[src/rtl/bcd_odo_counter_n.sv]
// ============================================================================
//  Module      : bcd_odo_counter_n
//  Description : N-digit BCD odometer with up/down count, synchronous clear
//                and load, and wrap or saturate behaviour at the range limits.
//  Revision    : 1.0
// ============================================================================
`default_nettype none

module bcd_odo_counter_n #(
    parameter int DIGITS   = 3,
    parameter int SATURATE = 0
) (
    input  logic                  clk,
    input  logic                  rst_n,
    input  logic                  clr,
    input  logic                  load,
    input  logic [4*DIGITS-1:0]   load_bcd,
    input  logic                  inc,
    input  logic                  dec,
    output logic [4*DIGITS-1:0]   count_bcd,
    output logic                  ovf,
    output logic                  unf,
    output logic                  load_err,
    output logic                  is_zero,
    output logic                  is_max
);

    localparam int c_W   = 4 * DIGITS;
    localparam bit c_SAT = (SATURATE != 0);

    logic [c_W-1:0]    r_count;
    logic              r_ovf;
    logic              r_unf;
    logic              r_load_err;

    logic [DIGITS:0]   w_carry;
    logic [DIGITS:0]   w_borrow;
    logic [c_W-1:0]    w_inc_val;
    logic [c_W-1:0]    w_dec_val;
    logic [DIGITS-1:0] w_digit_ok;

    logic [c_W-1:0]    w_next;
    logic              w_ovf;
    logic              w_unf;
    logic              w_load_err;

    assign w_carry[0]  = 1'b1;
    assign w_borrow[0] = 1'b1;

    // Carry out of the top digit is set only when every digit is 9, and the
    // borrow out only when every digit is 0, so they double as the flag decodes.
    generate
        for (genvar k = 0; k < DIGITS; k++) begin : g_digit
            logic [3:0] w_d;
            assign w_d = r_count[4*k +: 4];

            assign w_inc_val[4*k +: 4] = !w_carry[k]    ? w_d   :
                                         (w_d == 4'd9)  ? 4'd0  : w_d + 4'd1;
            assign w_carry[k+1]        = w_carry[k] & (w_d == 4'd9);

            assign w_dec_val[4*k +: 4] = !w_borrow[k]   ? w_d   :
                                         (w_d == 4'd0)  ? 4'd9  : w_d - 4'd1;
            assign w_borrow[k+1]       = w_borrow[k] & (w_d == 4'd0);

            assign w_digit_ok[k]       = (load_bcd[4*k +: 4] <= 4'd9);
        end
    endgenerate

    always_comb begin
        w_next     = r_count;
        w_ovf      = 1'b0;
        w_unf      = 1'b0;
        w_load_err = 1'b0;
        if (clr) begin
            w_next = '0;
        end else if (load) begin
            if (&w_digit_ok) begin
                w_next = load_bcd;
            end else begin
                w_load_err = 1'b1;
            end
        end else if (inc && !dec) begin
            w_ovf = w_carry[DIGITS];
            // The ripple result already wraps 9..9 to 0..0; saturation just holds.
            if (!(w_carry[DIGITS] && c_SAT)) begin
                w_next = w_inc_val;
            end
        end else if (dec && !inc) begin
            w_unf = w_borrow[DIGITS];
            if (!(w_borrow[DIGITS] && c_SAT)) begin
                w_next = w_dec_val;
            end
        end
    end

    always_ff @(posedge clk or negedge rst_n) begin
        if (!rst_n) begin
            r_count    <= '0;
            r_ovf      <= 1'b0;
            r_unf      <= 1'b0;
            r_load_err <= 1'b0;
        end else begin
            r_count    <= w_next;
            r_ovf      <= w_ovf;
            r_unf      <= w_unf;
            r_load_err <= w_load_err;
        end
    end

    assign count_bcd = r_count;
    assign ovf       = r_ovf;
    assign unf       = r_unf;
    assign load_err  = r_load_err;
    assign is_zero   = w_borrow[DIGITS];
    assign is_max    = w_carry[DIGITS];

endmodule

`default_nettype wire

[config.mk]
export PLATFORM = ihp-sg13g2
export DESIGN_NAME = bcd_odo_counter_n
export DESIGN_NICKNAME = d
export VERILOG_FILES = /design/src/rtl/bcd_odo_counter_n.sv
export SDC_FILE = /design/constraint.sdc
export NUM_CORES = 1
export LEC_CHECK = 0
export ABC_AREA = 1
export BUFFER_PORTS_ARGS = -buffer_cell sg13g2_buf_2
export CAP_MARGIN = 40
export CORE_ASPECT_RATIO = 0.75
export CORE_MARGIN = 20
export CORE_UTILIZATION = 40
export CTS_BUF_LIST = sg13g2_buf_8
export CTS_CLUSTER_SIZE = 7
export DETAILED_ROUTE_END_ITERATION = 12
export HOLD_SLACK_MARGIN = 0.03
export PLACE_DENSITY = 0.73
export SLEW_MARGIN = 40
export SYNTH_ARGS = -nofsm -noshare
export SYNTH_HDL_FRONTEND = slang
export SYNTH_SLANG_ARGS = --single-unit
[constraint.sdc]
create_clock -name clk -period 0.9 [get_ports clk]
set_clock_uncertainty 0.05 [all_clocks]
set_input_delay 0.135 -clock clk [delete_from_list [all_inputs] [get_ports clk]]
set_output_delay 0.135 -clock clk [all_outputs]
set_load 0.01 [all_outputs]
==> impl_metrics.tcl, run 1 <==
set metrics [dict create \
    tritoncts.num_buffers 5 \
    slew_violations 0 \
    clock_latency_ps 140 \
    p_sw_uw 832 \
    rrSetupSlack_ps -150 \
    start_kind "flip-flop" \
    clk_pin_slew_ps 30 \
    hold_violations 0 \
    clkPwrFrac 0.234 \
    worst_slew_pin_slew_ps 172 \
    rsz0062_at_grt "true" \
    wl_per_cell_um 18.0 \
    drc 0 \
    dr.pass1.iters 4 \
    status "finished, violations left" \
    synth_fp_nets 234 \
    yosysUniqueCellTypes 20 \
    core-area_um2 5310 \
    synthXorXnorAreaFrac 0.0250 \
    endpoint_kind "output pin" \
    power.leakage_uw 0.126 \
    dieArea_um2 13600 \
    finalCritPeriodShare 1.18 \
    finalWorstSetupSlack_ps -159 \
    sw_frac_of_total 0.300 \
    dp_hpwl_um 4890 \
    root_buffer "buf_8" \
    violations "negative setup slack" \
    rows 16 \
    ys.warnings.count 1 \
    synth_comb_area_leader "simple AND/OR/NAND/NOR gates" \
    htree_levels 2 \
    crit_arrival_ps 870 \
    ant_nets 0 \
    nNetsFinal 359 \
    metal3_length_um 3040 \
    final_core_utilization 0.669 \
    io_pins 35 \
    wl_metal2_um 2890 \
    power_density_nw_per_um2 780 \
    hold_buffers 0 \
    die_y_um 106 \
    max_freq_mhz 944 \
    finalSetupViolCount 14 \
    synth_compound_area_frac 0.0554 \
    whs_path_depth 2 \
    synth_area_um2 2330 \
    finalPower_uw 2770 \
    pwr-share-seq 0.402 \
    worstPathRequired_ps 710 \
    vias 1684 \
    drive_above_1_share 0.310 \
    syn2layout_area_growth_pct 52.9 \
    wl_metal4_um 233 \
    routed_wirelength_um 6170 \
    syn_area_per_cell_um2 10.8 \
    routed_via_density 4.92 \
    fin_tns_setup_ps -1730 \
    p_int_uw 1940 \
    portBuffers 34 \
    ir_worst_vdd_mv 11.0 \
    r2r_end "count_bcd[6]" \
    grt_max_degree 9 \
    diodes 0 \
    place_congestion 0.546 \
    cts_tree "done" \
    crit_fanout 4 \
    grt_use_total 0.0660 \
    grt_pass1_vias 1704 \
    syn_inst 216 \
    r2r-start "count_bcd[1]" \
    die_w_um 128 \
    start_util 0.438 \
    hold_path.startpoint "dec" \
    synthMuxAreaShare 0 \
    cts_sinks 15 \
    ys_seq_area_frac 0.316 \
    pwr-share-comb 0.364 \
    hold_ws_ps 151 \
    reg2regPathDepth 11 \
    crit_type "reg -> out" \
    yosys.area_share.simple 0.531 \
    antenna_found_initial 0 \
    tap_cells 0 \
    fin_crit_ps 1060 \
    drv_fanout 0 \
    cts_buffer_depth 2 \
    drtIter0Drc 75 \
    min_to "unf" \
    drv_cap 0 \
    place_ws_ps -266 \
    synth-seq-cells 15 \
    gr-total-overflow 0 \
    grt_pass1_wl_um 9860 \
    max_slew_margin 0.931 \
    hp-class "in -> reg" \
]
==> flip-flops by register name (all words and copies together) (netlist names) <==
signal	cells
load_err	1
unf	1
ovf	1
count_bcd	12
==> power by group through the flow <==
stage	clock network [µW]	logic (µW)	registers (µW)
final	650	1010	1110
after global routing	694	1130	1120
after global placement	0	897	1110
after CTS	658	944	1110
after detailed placement	0	913	1110
after floorplan	0	455	1160
==> critical path, cell delays in order, from the launching register on <==
cell,delay [ps]
dfrbpq_2,200
nor2_2,60
nor2b_2,120
inv_2,40
nor2_2,70
inv_2,40
buf_2,80
nor2_2,50
buf_2,80
==> layout by cell type, fill, tap and decap left out, types with 3 or more instances in the layout <==
master	synthesis	layout
inv_1	23	18
nor2_1	25	13
buf_1	1	75
nand2b_1	5	3
nor2_2	6	18
xnor2_1	4	4
dfrbpq_2	0	6
nand3_1	15	15
dfrbpq_1	15	9
buf_2	0	43
inv_2	1	9
nand2_2	2	14
a21oi_1	6	4
nor2b_1	7	6
o21ai_1	7	7
nand2_1	90	78
buf_8	0	6
==> worst max-delay path by stage <==
stage	slack [ps]	to	cells after the start	start
after floorplan	-110	unf	5	count_bcd[5]
after global placement	-230	count_bcd[5]	12	inc
after detailed placement	-270	count_bcd[7]	12	inc
after CTS	-180	is_max	8	count_bcd[2]
after global routing	-240	is_max	8	count_bcd[1]
final	-160	is_max	8	count_bcd[1]
==> layout make-up <==
type                    instances  area, µm²
clock buffers                   5        118
clock inverters                 3       16.3
fillers                       325       1760
inverters                      24        147
multi-input cells             174       1540
flip-flops and latches         15        746
repair buffers                121        987
==> repair_timing <==
item | CTS | global route
setup buffers | 8 | 5
setup endpoints to repair | 16 | 16
endpoints found under the hold margin | 0 | 0
pin swaps | 20 | 13
gates resized for setup | 16 | 19
==> layer usage <==
metal	vias to the layer above	track usage	part of all wire
Metal5	-	0	0
Metal4	0	0	0.038
Metal3	37	0.115	0.49
Metal2	718	0.153	0.47
Metal1	929	-	-
==> stage by stage <==
step / area (µm²) / cells
4_1_cts: 3430 / 337
5_1_grt: 3560 / 342
2_1_floorplan: 2370 / 216
3_3_place_gp: 3190 / 321
6_report: 3560 / 342
3_5_place_dp: 3190 / 321
==> kinds of logic after synthesis <==
logic type | count (synthesis)
AO/OA/AOI/OAI | 14
XOR/XNOR | 4
buffers and inverters | 27
flip-flops | 15
AND/OR/NAND/NOR | 156
==> synthesized netlist by cell type <==
master    number  area share
nand2b_1       5       0.020
a21oi_1        6       0.023
buf_4          2       0.012
and4_2         1      0.0070
a22oi_1        1      0.0047
inv_2          1      0.0031
nor2b_2        1      0.0055
nand3_1       15       0.059
o21ai_1        7       0.027
nor2_1        25       0.078
nand2_1       90        0.28
nor2b_1        7       0.027
nor2_2         6       0.028
nor3_1         2      0.0078
dfrbpq_1      15        0.32
nand2_2        2      0.0094
buf_1          1      0.0031
nand4_1        2      0.0094
inv_1         23       0.054
xnor2_1        4       0.025
(Power assumes the default switching activity.)
==> run 2: changes to the inputs <==
--- a/config.mk
+++ b/config.mk
@@ -8,14 +8,13 @@
 export ABC_AREA = 1
 export BUFFER_PORTS_ARGS = -buffer_cell sg13g2_buf_2
 export CAP_MARGIN = 40
-export CORE_ASPECT_RATIO = 0.75
 export CORE_MARGIN = 20
-export CORE_UTILIZATION = 40
+export CORE_UTILIZATION = 51
 export CTS_BUF_LIST = sg13g2_buf_8
 export CTS_CLUSTER_SIZE = 7
 export DETAILED_ROUTE_END_ITERATION = 12
 export HOLD_SLACK_MARGIN = 0.03
-export PLACE_DENSITY = 0.73
+export PLACE_DENSITY = 0.81
 export SLEW_MARGIN = 40
 export SYNTH_ARGS = -nofsm -noshare
 export SYNTH_HDL_FRONTEND = slang
==> run 2 against run 1 <==
Net effect: the run still ends with negative setup slack unresolved; critical path depth increased by 3; sequential cell count unchanged; utilization increased by 20 points; maximum frequency decreased by 3.6%; routed wire length increased by 22%; clock power decreased by 3%; sequential share of layout area decreased by 1.1 points; design area increased by 5.8%; via count increased by 13%; die area decreased by 15%; critical endpoint is now count_bcd[7]; largest power group is now combinational logic.
==> impl_metrics.tcl, run 2 (synthesized netlist as in run 1, its figures left out) <==
set metrics [dict create \
    status "finished, violations left" \
    violations "negative setup slack" \
    min_to "unf" \
    hold_path.startpoint "dec" \
    ir_worst_vdd_mv 13.0 \
    max_stage_delay_ps 210 \
    hold_violations 0 \
    critPathMostFrequentCell "nor2_2" \
    core-area_um2 4320 \
    dp_hpwl_um 4860 \
    whs_path_depth 2 \
    crit_arrival_ps 1070 \
    rsz0062_at_grt "true" \
    portBuffers 34 \
    worst_slew_pin_slew_ps 204 \
    placedCellCount 325 \
    fin_crit_ps 1100 \
    fillers 145 \
    start_util 0.539 \
    power_density_nw_per_um2 784 \
    cts_tree "done" \
    fin_tns_setup_ps -2350 \
    vias 1903 \
    slowest_stage "dfrbpq_2" \
    slew_violations 0 \
    critPathBufInv 3 \
    crit_fanout 4 \
    clk_pin_slew_ps 30 \
    endpoint_kind "flip-flop" \
    final-seq-area_um2 749 \
    start_kind "flip-flop" \
    io_pins 35 \
    cts_sinks 15 \
    largest_register_ffs 12 \
    ant_nets 0 \
    gr-total-overflow 0 \
    die_y_um 108 \
    syn2layout_area_growth_pct 61.8 \
    drive_above_1_share 0.399 \
    place_congestion 0.533 \
    crit_type "reg -> reg" \
    dieArea_um2 11600 \
    htree_levels 2 \
    root_buffer "buf_8" \
    tritoncts.num_buffers 5 \
    path_cells "nor2_2 -> nor2b_2 -> buf_1 -> nor2_2 -> inv_2 -> nand2_2 -> nand2_2 -> inv_2 -> nor2_2 -> nand2_1 -> nand2_1" \
    cts_buffer_depth 2 \
    multiInputGateArea_um2 1620 \
    hold_buffers 0 \
    diodes 0 \
    max_freq_mhz 910 \
    rows 17 \
    grt_max_degree 9 \
    r2r-start "count_bcd[1]" \
    drv_fanout 0 \
    finalSetupViolCount 15 \
    grt_use_total 0.0855 \
    r2r_end "count_bcd[7]" \
    layoutNonFillerInstCount 343 \
    mostFrequentLayoutCells "buf_1, nand2_1, buf_2" \
    drtIter0Drc 144 \
    drc 0 \
    grt_pass1_vias 1760 \
    nNetsFinal 361 \
    max_slew_margin 0.919 \
    routed_wirelength_um 7540 \
    die_w_um 108 \
    crit_family "simple AND/OR/NAND/NOR gates" \
    finalWorstSetupSlack_ps -199 \
    drv_cap 0 \
    tap_cells 0 \
    rrSetupSlack_ps -200 \
    reg2regPathDepth 11 \
    finalCritPeriodShare 1.22 \
    wl_per_cell_um 22.0 \
    grt_pass1_wl_um 10700 \
    worstPathRequired_ps 870 \
    antenna_found_initial 0 \
    hp-class "in -> reg" \
    layout_commonest_cell "buf_1" \
    clock_latency_ps 140 \
    power.leakage_uw 0.0712 \
    routed_via_density 5.55 \
    dr.pass1.iters 4 \
]
[run 2: cell types whose count changed in the layout (fill, tap and decap cells not counted), sizes merged]
cell	previous run	this run
buf	126	128
inv	27	26
[run 2: layer usage]
layer	GRT usage	vias up	wire length [µm]
Metal5	0	-	0
Metal4	0.000867	0	805
Metal3	0.128	118	3030
Metal2	0.225	851	3700
Metal1	-	934	-
[run 2: cell type report]
type                            count  area share
Clock buffer                        5      0.0313
Clock inverter                      2     0.00289
Inverter                           24      0.0391
Multi-Input combinational cell    174       0.431
Sequential cell                    15       0.199
Timing Repair Buffer              123       0.297
[run 2: power breakdown]
group	internal (µW)	switching [µW]	total, µW
logic	553	638	1190
registers	1050	72.0	1130
clock network	415	218	633
total	2020	928	2950
[run 2: timing repair]
item | in CTS | in global routing
resized for setup | 35 | 34
setup endpoints to repair | 16 | 17
pin swaps | 25 | 17
setup buffers | 14 | 4
[run 2: how the worst max path moves through the flow]
stage / startpoint / end / slack (ps) / depth (start not counted)
after floorplan: count_bcd[5] / unf / -110 / 5
after global routing: count_bcd[1] / count_bcd[7] / -260 / 11
after detailed placement: load_bcd[6] / count_bcd[4] / -210 / 9
after CTS: count_bcd[1] / is_max / -150 / 8
final: count_bcd[1] / count_bcd[7] / -200 / 11
after global placement: load_bcd[6] / count_bcd[7] / -190 / 9
[run 2: worst reg2reg max path, stage delays in order (launching register included)]
cell	delay, ps
dfrbpq_2	210
nor2_2	60
nor2b_2	130
buf_1	90
nor2_2	50
inv_2	40
nand2_2	50
nand2_2	50
inv_2	30
nor2_2	90
nand2_1	90
nand2_1	40
[run 2: through the flow]
stage                     worst slack [ps]  hold WS, ps  area (µm²)   util  total power, µW
after floorplan                       -114          182        2370      -             1610
after global placement                -189          284        3240  0.750             2030
after detailed placement              -213          290        3240  0.750             2050
after CTS                             -154          153        3630  0.841             2790
after global routing                  -261          150        3760  0.871             3100
final                                 -199          155        3760  0.871             2950
